==> config.mk <==
export PLATFORM = ihp-sg13g2
export DESIGN_NAME = sram_port_arbiter
export DESIGN_NICKNAME = d
export VERILOG_FILES = /design/src/rtl/nn_mem_pkg.sv /design/src/rtl/sram_port_arbiter_rr_pick.sv /design/src/rtl/sram_port_arbiter.sv
export SDC_FILE = /design/constraint.sdc
export NUM_CORES = 1
export LEC_CHECK = 0
export ABC_AREA = 1
export BUFFER_PORTS_ARGS = -buffer_cell sg13g2_buf_4
export CAP_MARGIN = 20
export CORE_ASPECT_RATIO = 0.6
export CORE_MARGIN = 24
export CORE_UTILIZATION = 35
export CTS_CLUSTER_DIAMETER = 200
export DETAILED_ROUTE_END_ITERATION = 7
export PLACE_DENSITY = 0.86
export RECOVER_POWER = 100
export SLEW_MARGIN = 20
export SYNTH_ARGS = -nofsm -noshare
export SYNTH_HDL_FRONTEND = slang
export SYNTH_SLANG_ARGS = --single-unit
==> constraint.sdc <==
create_clock -name clk -period 1.3 [get_ports clk]
set_input_delay 0.13 -clock clk [delete_from_list [all_inputs] [get_ports clk]]
set_output_delay 0.13 -clock clk [all_outputs]
set_load 0.01 [all_outputs]
==> src/rtl/nn_mem_pkg.sv <==
// Shared constants for the feed-forward network memory subsystem:
// SRAM geometry, requester IDs and the data markers stored in weight/neuron tables.
package nn_mem_pkg;

    localparam int unsigned AW = 9;
    localparam int unsigned DW = 32;

    localparam int unsigned REQ_HOST  = 0;
    localparam int unsigned REQ_MULT  = 1;
    localparam int unsigned REQ_STORE = 2;

    localparam logic [DW-1:0] BIAS_MARK   = 32'h8000_0000;
    localparam logic [DW-1:0] NEURON_MARK = 32'hFFFF_FFFF;
    localparam logic [DW-1:0] END_MARK    = 32'hFFFF_FFF0;

    // True for words that delimit table sections rather than carry a value.
    function automatic logic is_marker(input logic [DW-1:0] w);
        return (w == BIAS_MARK) || (w == NEURON_MARK) || (w == END_MARK);
    endfunction

endpackage

==> src/rtl/sram_port_arbiter_rr_pick.sv <==
// Round-robin picker: one-hot grant of the first request at or above ptr,
// wrapping at N, via a double-width masked priority encoder.
module rr_pick #(
    parameter int unsigned N  = 3,
    parameter int unsigned PW = 2
) (
    input  logic [N-1:0]  req,
    input  logic [PW-1:0] ptr,
    output logic [N-1:0]  pick
);

    localparam int unsigned W2 = 2 * N;

    logic [W2-1:0] dbl;
    logic [W2-1:0] mask;
    logic [W2-1:0] masked;
    logic          found;

    always_comb begin
        pick   = '0;
        found  = 1'b0;
        dbl    = {req, req};
        // Upper copy keeps everything so the search wraps back to requester 0.
        mask   = ~((W2'(1) << ptr) - W2'(1));
        masked = dbl & mask;
        for (int i = 0; i < int'(W2); i++) begin
            if (!found && masked[i]) begin
                found = 1'b1;
                if (i < int'(N)) begin
                    pick[i] = 1'b1;
                end else begin
                    pick[i - int'(N)] = 1'b1;
                end
            end
        end
    end

endmodule

==> src/rtl/sram_port_arbiter.sv <==
// Single-port SRAM arbiter: round-robin grant with a bounded lock for operand
// pairs, SRAM drive mux and one-cycle read-return routing by tag.
module sram_port_arbiter
    import nn_mem_pkg::*;
#(
    parameter int unsigned N        = 3,
    parameter int unsigned AW       = nn_mem_pkg::AW,
    parameter int unsigned DW       = nn_mem_pkg::DW,
    parameter int unsigned LOCK_MAX = 4
) (
    input  logic            clk,
    input  logic            rst,
    input  logic [N-1:0]    req,
    input  logic [N-1:0]    we,
    input  logic [N-1:0]    lock,
    input  logic [N*AW-1:0] adr,
    input  logic [N*DW-1:0] wdata,
    output logic [N-1:0]    gnt,
    output logic [N-1:0]    rvalid,
    output logic [DW-1:0]   rdata,
    output logic            sram_wr,
    output logic            sram_rd,
    output logic [AW-1:0]   sram_adr,
    output logic [DW-1:0]   sram_din,
    input  logic [DW-1:0]   sram_dout,
    output logic            busy
);

    localparam int unsigned PW = $clog2(N);
    localparam int unsigned CW = $clog2(LOCK_MAX + 1);

    logic [PW-1:0] ptr_q, ptr_d;
    logic [PW-1:0] owner_q, owner_d;
    logic          owner_vld_q, owner_vld_d;
    logic [CW-1:0] cnt_q, cnt_d;
    logic [PW-1:0] tag_q, tag_d;
    logic          tag_vld_q, tag_vld_d;

    logic [N-1:0]  rr_gnt;
    logic [N-1:0]  gnt_raw;
    logic          own_hit;
    logic          any_gnt;
    logic [PW-1:0] gidx;
    logic          g_lock;
    logic [CW-1:0] cnt_base;

    rr_pick #(.N(N), .PW(PW)) u_rr_pick (
        .req  (req),
        .ptr  (ptr_q),
        .pick (rr_gnt)
    );

    // Grant and SRAM drive; everything forced idle while reset is held.
    always_comb begin
        own_hit  = owner_vld_q && req[owner_q];
        gnt_raw  = own_hit ? (N'(1) << owner_q) : rr_gnt;
        gnt      = rst ? gnt_raw : '0;
        any_gnt  = |gnt;
        gidx     = '0;
        g_lock   = 1'b0;
        sram_wr  = 1'b0;
        sram_rd  = 1'b0;
        sram_adr = '0;
        sram_din = '0;
        for (int i = 0; i < int'(N); i++) begin
            if (gnt[i]) begin
                gidx     = PW'(i);
                g_lock   = lock[i];
                sram_wr  = we[i];
                sram_rd  = ~we[i];
                sram_adr = adr[i*AW +: AW];
                sram_din = wdata[i*DW +: DW];
            end
        end
    end

    // Lock/pointer bookkeeping and read tag capture.
    always_comb begin
        ptr_d       = ptr_q;
        owner_d     = owner_q;
        owner_vld_d = owner_vld_q;
        cnt_d       = cnt_q;
        tag_d       = tag_q;
        tag_vld_d   = sram_rd;
        cnt_base    = own_hit ? cnt_q : '0;
        if (sram_rd) begin
            tag_d = gidx;
        end
        if (any_gnt) begin
            if (g_lock && ((32'(cnt_base) + 32'd1) < LOCK_MAX)) begin
                owner_d     = gidx;
                owner_vld_d = 1'b1;
                cnt_d       = cnt_base + CW'(1);
            end else begin
                owner_vld_d = 1'b0;
                cnt_d       = '0;
                ptr_d       = (gidx == PW'(N - 1)) ? '0 : gidx + PW'(1);
            end
        end else if (owner_vld_q && !req[owner_q]) begin
            owner_vld_d = 1'b0;
            cnt_d       = '0;
        end
    end

    always_ff @(posedge clk) begin
        if (!rst) begin
            ptr_q       <= '0;
            owner_q     <= '0;
            owner_vld_q <= 1'b0;
            cnt_q       <= '0;
            tag_q       <= '0;
            tag_vld_q   <= 1'b0;
        end else begin
            ptr_q       <= ptr_d;
            owner_q     <= owner_d;
            owner_vld_q <= owner_vld_d;
            cnt_q       <= cnt_d;
            tag_q       <= tag_d;
            tag_vld_q   <= tag_vld_d;
        end
    end

    // Return strobe is masked during reset so a read granted just before it is dropped.
    assign rvalid = (rst && tag_vld_q) ? (N'(1) << tag_q) : '0;
    assign rdata  = sram_dout;
    assign busy   = (|req) | tag_vld_q;

endmodule

==> results.yml, run 1 <==
detailed_routing:
  maxUsedRoutingLayer: "Metal4"
  ant_nets: 0
  wl_metal3_um: 7500
  wl_metal2_um: 7410
  drtIter0Drc: 115
  viasPerCell: 5.12
  route.metal4.wl_um: 351
  wl_per_cell_um: 28.4
  wl_um: 15300
  first_pass_iters: 4
  route.detailed.drc: 0
  vias: 2748
logic_synthesis:
  synth_area_leader_cell: "nand2_1"
  ys_types: 24
  syn-mean-instance-area_sq_um: 9.22
  synthesis.area_sq_um: 2950
  synth.area.top_cells: "nand2_1, dfrbpq_1, nand3_1"
  ys_seq_area_frac: 0.166
  ys_warn_count: 1
  netlist_top_cells_count: "nand2_1, nand3_1, buf_1, nor2_1, dfrbpq_1"
  synth.most_common_cell: "nand2_1"
  synth_top_area_share: 0.362
  ys_ff_latch: 10
  syn_inst: 320
  ys.flop_type: "dfrbpq_1"
critical_path:
  crit_type: "register to primary output"
  r2r_cells: 12
  cp-start-kind: "register"
  crit_path_end_kind: "primary output"
  rr_endpoint: "cnt_q[0]"
  arrival_ps: 1450
  cp_max_fo: 7
  cp_data_required_time_ps: 1170
  r2r-start: "owner_q[1]"
  rrSetupSlack_ps: -240
sta:
  rsz0062_at_grt: "yes"
  setup_tns_ps: -13260
  worst_slack_ps: -277
  setup_viol: 56
  max_freq_ghz: 0.634
  fin_crit_sh: 1.21
  tightest_slew_ps: 156
  clock_skew_ps: 9.36
  min_period_ps: 1580
  drv_fanout: 0
  hold_viol: 0
  slew_viol_final: 0
  max-slew-margin-rel: 0.938
min_path:
  hp-class: "input port to register"
  hold_start: "we[1]"
  hold_depth: 3
  min_to: "tag_vld_q"
placed_design:
  hpwlAfterDp_um: 12800
  gp_congestion: 0.630
  numPortBuffers: 183
  placed_area_sq_um: 5880
power:
  p_leak_uw: 0.177
  pwr_density_cell_nw_per_um2: 508
  total_power_uw: 3390
  vdd_drop_max_mv: 26.8
floorplanning:
  coreArea_sq_um: 8030
  start_util: 0.367
  io_pins: 248
  nWellTaps: 0
  dieArea_sq_um: 19800
  dieWidth_um: 167
  fp.dieH_um: 119
  fp-row-count: 18
global_route:
  grt-ovfl-total: 0
  grt_max_degree: 9
  grt_pass1_vias: 2756
  grt_use_total: 0.0972
  grt_pass1_wl_um: 21200
  antenna_found_initial: 0
layout:
  final_cell_area_sq_um: 6680
  antenna_cells: 0
  fill_cells: 317
  drive_gt1_frac: 0.516
  num-nets-final: 705
  area_growth_pct: 126
clock_network:
  cts_buffer_depth: 2
  htreeDepth: 1
  clk_latency_ps: 180
  cts_inserted_buffers: 3
  clock_sinks: 10
  cts_tree: "built"
  cts_hold_buffers: 0
  clk_pin_slew_ps: 40
  ctsRootBufferMaster: "buf_4"
outcome:
  violations: "negative setup slack"
  status: "finished with violations"
flow_run:
  drv_cap: 0
==> worst max-delay path by stage <==
stage                     startpoint            to  slack, ps  depth (start not counted)
after floorplan           owner_q[0]   sram_adr[0]         80                         10
after global placement    owner_q[0]   sram_adr[3]        -30                         11
after detailed placement  owner_q[1]  sram_din[26]       -100                         11
after CTS                 owner_q[0]  sram_din[20]       -160                         11
after global routing      owner_q[1]   sram_adr[6]       -390                         12
final                     owner_q[1]  sram_din[22]       -280                         11
==> registers in the layout (all words and copies together), names as in the netlist <==
register / flops
cnt_q: 2
owner_q: 2
owner_vld_q: 1
ptr_q: 2
tag_q: 2
tag_vld_q: 1
==> per-layer routing <==
layer / vias up / global-route usage
Metal1: 1419 / -
Metal4: 0 / 0
Metal5: - / 0
Metal2: 1244 / 0.218
Metal3: 85 / 0.176
==> cell families (layout without fill, tap and decap cells) <==
kind of cell    after synthesis  after routing  synth area share
buf+inv                      58            266             0.144
other cells                   1             10           0.00246
flops                        10             10             0.166
compound gates               10             10            0.0326
simple gates                241            241             0.655
==> critical path, cell delays in order, from the launching register on <==
cell and delay, ps:
dfrbpq_2 210, inv_4 40, nand3_1 60, nand3_1 160
nand2_2 110, nand3_1 140, and2_2 150, buf_8 100
buf_8 80, nand2_1 30, nand3_1 80, buf_4 110
==> placed cells by master, fill, tap and decap left out, drive strengths merged, types with 2 or more instances in the layout <==
cell	count
nor3	5
a21oi	8
tiehi	10
nor2	16
nand2	153
buf	251
nand3	53
dfrbpq	10
inv	12
nand2b	4
nand4	3
nor2b	4
o21ai	2
dlygate4sd2	3
==> where the power goes <==
part	internal [uW]	total [uW]	switching [uW]
Combinational	1520	2630	1110
Sequential	538	600	61.8
Clock	85.0	164	78.7
Total	2140	3390	1250
==> through the flow <==
step | cells | hold WS, ps | setup slack (ps) | utilization
after floorplan | 329 | 277 | 77.7 | -
after global placement | 506 | 260 | -27.4 | 0.731
after detailed placement | 506 | 260 | -97.9 | 0.731
after CTS | 534 | 214 | -163 | 0.792
after global routing | 537 | 218 | -394 | 0.831
final | 537 | 219 | -277 | 0.831
==> cell type report <==
class | count | area, sq um | share of cell area
timing repair buffer | 251 | 3800 | 0.568
multi-input combinational | 251 | 2190 | 0.328
sequential | 10 | 495 | 0.0742
inverter | 12 | 83.5 | 0.0125
tie | 10 | 72.6 | 0.0109
clock buffer | 3 | 43.5 | 0.00652
==> repair_timing <==
action,4_1_cts,5_1_grt
resized for setup,41,44
hold endpoints to repair,0,0
setup endpoints to repair,54,56
pin swaps,15,16
setup buffers,74,10
No activity file was read; power rests on OpenSTA's default activity.
==> run 2: changes to the inputs <==
CORE_MARGIN = default   (was 24)
PLACE_DENSITY = 0.94   (was 0.86)
==> results.yml, run 2 (same netlist as run 1, synthesis figures left out) <==
outcome:
  status: "finished with violations"
  violations: "negative setup slack"
layout:
  mostFrequentLayoutCells: "buf_4, nand2_1, nand3_1"
  fin_cells: 541
  area_growth_pct: 131
  antenna_cells: 0
  num-nets-final: 709
  final_common_cell: "buf_4"
  drive_gt1_frac: 0.543
sta:
  max-slew-margin-rel: 0.936
  slew_viol_final: 0
  setup_viol: 56
  setup_tns_ps: -14330
  fin_crit_sh: 1.24
  clock_skew_ps: 9.54
  worst_slack_ps: -316
  max_freq_ghz: 0.619
  hold_viol: 0
  tightest_slew_ps: 160
  rsz0062_at_grt: "yes"
  drv_fanout: 0
  min_period_ps: 1620
detailed_routing:
  first_pass_iters: 5
  drtIter0Drc: 158
  route.detailed.drc: 0
  wl_per_cell_um: 28.1
  vias: 2914
  ant_nets: 0
  viasPerCell: 5.39
  wl_um: 15200
flow_run:
  drv_cap: 0
global_route:
  grt-ovfl-total: 0
  grt_pass1_wl_um: 21600
  antenna_found_initial: 0
  grt_pass1_vias: 2891
  grt_max_degree: 9
  grt_use_total: 0.120
power:
  vdd_drop_max_mv: 22.5
  pwr_density_cell_nw_per_um2: 515
  p_leak_uw: 0.175
critical_path:
  arrival_ps: 1490
  cp_top_family: "simple AND/OR/NAND/NOR gates"
  crit_buf_inv: 5
  slowest_delay_ps: 220
  cp_data_required_time_ps: 1170
  crit_path_end_kind: "primary output"
  slowest_stage: "dfrbpq_2"
  crit_type: "register to primary output"
  crit_chain: "buf_1 -> nor2_2 -> nand2_2 -> nand3_1 -> nand2_2 -> nand3_1 -> nand2_2 -> inv_4 -> buf_8 -> buf_8 -> nand2_1 -> nand3_1 -> buf_4"
  cp-start-kind: "register"
  cp_max_fo: 8
floorplanning:
  fp.dieH_um: 106
  dieArea_sq_um: 16300
  fp-row-count: 18
  dieWidth_um: 154
  coreArea_sq_um: 8030
  io_pins: 248
  nWellTaps: 0
  start_util: 0.367
clock_network:
  cts_inserted_buffers: 3
  ctsRootBufferMaster: "buf_4"
  htreeDepth: 1
  clk_latency_ps: 180
  clock_sinks: 10
  cts_hold_buffers: 0
  cts_buffer_depth: 2
  clk_pin_slew_ps: 50
  cts_tree: "built"
placed_design:
  numPortBuffers: 183
  hpwlAfterDp_um: 11700
  dp_cells: 504
  gp_congestion: 0.632
min_path:
  hp-class: "input port to register"
## run 2: cell types whose count changed in the layout (fill, tap and decap cells not counted), sizes merged
cell         change
dlygate4sd2      +1
buf              +3
## run 2: worst paths after layout
path / end / slack (ps) / from / depth (start not counted)
max: sram_din[4] / -320 / owner_q[1] / 13
min: ptr_q[0] / 120 / rst / 3
max reg2reg: tag_q[1] / -270 / owner_q[1] / 15
min reg2reg: ptr_q[0] / 330 / ptr_q[0] / 2
## run 2: cell type report
type,instances,area (sq um)
Timing Repair Buffer,255,3850
Multi-Input combinational cell,251,2250
Fill cell,288,1220
Sequential cell,10,494
Inverter,12,94.3
Tie cell,10,72.6
Clock buffer,3,43.5
## run 2: worst reg2reg max path, stage by stage (launching register included)
cell and delay, ps:
dfrbpq_2 220, buf_1 90, nor2_2 50, nand2_2 40, nand3_1 120, nand2_2 100
nand3_1 150, nand2_2 100, inv_4 50, buf_8 90, nand2b_1 80, nand2_2 80
buf_1 90, nor2_2 60, nor2_1 60, nor2_1 70
## run 2: repair_timing
action | in CTS | in global routing
gates resized for setup | 76 | 33
setup buffers | 68 | 10
pin swaps | 22 | 31
endpoints found under the setup margin | 54 | 56
## run 2: per-stage QoR
| step | utilization | hold slack (ps) | setup WS [ps] | power, uW | cell area, sq um |
|---|---|---|---|---|---|
| 3_3_place_gp | 0.726 | 260 | 4.12 | 2540 | 5830 |
| 4_1_cts | 0.822 | 119 | -201 | 3240 | 6600 |
| 3_5_place_dp | 0.726 | 260 | -84.8 | 2600 | 5830 |
| 2_1_floorplan | - | 277 | 77.7 | 1390 | 3020 |
| 6_report | 0.848 | 120 | -316 | 3500 | 6810 |
| 5_1_grt | 0.848 | 116 | -441 | 3680 | 6810 |
## run 2: power by group
group | switching, uW | total (uW) | internal (uW)
Sequential | 56.9 | 592 | 535
Clock | 86.4 | 172 | 85.2
Combinational | 1180 | 2740 | 1570
## run 2: per-layer routing
| layer | global-route usage | vias to the layer above | wire length (um) |
|---|---|---|---|
| Metal1 | - | 1423 | - |
| Metal2 | 0.307 | 1361 | 7790 |
| Metal3 | 0.186 | 130 | 6670 |
| Metal4 | 0.00591 | 0 | 732 |
| Metal5 | 0 | - | 0 |
==> run 3: changes to the inputs <==
PLACE_DENSITY = 0.92   (was 0.94)
==> results.yml, run 3 (same netlist as run 1, synthesis figures left out) <==
sta:
  hold_ws_ps: 178
  min_period_ps: 1600
  setup_viol: 56
  drv_fanout: 0
  worst_slack_ps: -303
  clock_skew_ps: 3.71
  slew_viol_final: 0
  hold_viol: 0
  fin_crit_sh: 1.23
  max_freq_ghz: 0.624
  rsz0062_at_grt: "yes"
  setup_tns_ps: -13000
  max-slew-margin-rel: 0.923
  tightest_slew_ps: 194
floorplanning:
  fp.dieH_um: 106
  dieWidth_um: 154
  coreArea_sq_um: 8030
  fp-row-count: 18
  nWellTaps: 0
  start_util: 0.367
  dieArea_sq_um: 16300
  io_pins: 248
placed_design:
  placed_area_sq_um: 5860
  pre_cts_slack_ps: -157
  numPortBuffers: 183
  dp_cells: 508
  hpwlAfterDp_um: 11800
  gp_congestion: 0.641
clock_network:
  clock_sinks: 10
  ctsRootBufferMaster: "buf_4"
  cts_inserted_buffers: 3
  clk_latency_ps: 170
  cts_hold_buffers: 0
  cts_tree: "built"
  clk_pin_slew_ps: 40
  htreeDepth: 1
  cts_buffer_depth: 2
layout:
  final_common_cell: "buf_4"
  area_growth_pct: 122
  fin_cells: 530
  antenna_cells: 0
  drive_gt1_frac: 0.515
  final_cell_area_sq_um: 6560
  mostFrequentLayoutCells: "buf_4, nand2_1, nand3_1"
  num-nets-final: 698
global_route:
  grt_pass1_wl_um: 20600
  grt_use_total: 0.113
  grt_pass1_vias: 2753
  grt_max_degree: 9
  grt-ovfl-total: 0
  antenna_found_initial: 0
critical_path:
  cp_max_fo: 8
  arrival_ps: 1470
  rrSetupSlack_ps: -260
  cp-start-kind: "register"
  crit_type: "register to primary output"
  cp_data_required_time_ps: 1170
  crit_path_end_kind: "primary output"
  r2r_cells: 14
flow_run:
  drv_cap: 0
detailed_routing:
  wl_per_cell_um: 28.1
  wl_metal2_um: 7420
  ant_nets: 0
  route.metal4.wl_um: 665
  wl_um: 14900
  route.detailed.drc: 0
  wl_metal3_um: 6790
  vias: 2847
  drtIter0Drc: 169
  viasPerCell: 5.37
  first_pass_iters: 4
outcome:
  violations: "negative setup slack"
  status: "finished with violations"
min_path:
  hp-class: "input port to register"
  hold_depth: 3
power:
  pwr_density_cell_nw_per_um2: 511
  vdd_drop_max_mv: 16.9
  p_leak_uw: 0.179
run 3: cell types whose count changed in the layout (fill, tap and decap cells not counted), sizes merged:
cell	change
buf	-11
run 3: repair_timing:
item                       in CTS  in global routing
setup buffers                  13                 11
pin swaps                      21                 24
gates resized for setup        29                 52
gates cloned                    0                  0
setup endpoints to repair      52                 56
run 3: metrics by stage:
| step | power (uW) | util |
|---|---|---|
| after floorplan | 1390 | - |
| after global placement | 2590 | 0.728 |
| after detailed placement | 2640 | 0.729 |
| after CTS | 3010 | 0.769 |
| after global routing | 3540 | 0.817 |
| final | 3350 | 0.817 |
run 3: worst paths after layout:
path,from,end
max,owner_q[1],sram_din[29]
min,rst,owner_q[0]
max reg2reg,owner_q[0],cnt_q[0]
min reg2reg,ptr_q[0],ptr_q[0]
run 3: area by class of cell:
cell class / instances / area [sq um]
inverter: 12 / 83.5
timing repair buffer: 244 / 3660
sequential: 10 / 494
fill: 314 / 1470
tie: 10 / 72.6
clock buffer: 3 / 43.5
multi-input combinational: 251 / 2210
run 3: metal layers:
metal	vias to the layer above	global-route usage	share of wire
Metal5	-	0	0
Metal4	0	0.00207	0.045
Metal3	107	0.187	0.46
Metal2	1336	0.275	0.50
Metal1	1404	-	-
run 3: critical path, stage by stage (launching register included):
cell,delay (ps)
dfrbpq_2,220
inv_4,40
nor2_2,80
nand2_2,70
nand3_1,90
buf_1,90
nand3_1,90
nand2_2,70
nand2_2,70
inv_4,70
buf_8,80
buf_4,100
nand2_1,70
nand3_1,70
buf_4,100
run 3: power by group:
| part | internal, uW | switching [uW] |
|---|---|---|
| sequential | 535 | 57.3 |
| clock | 84.9 | 77.5 |
| combinational | 1470 | 1130 |
| total | 2090 | 1270 |
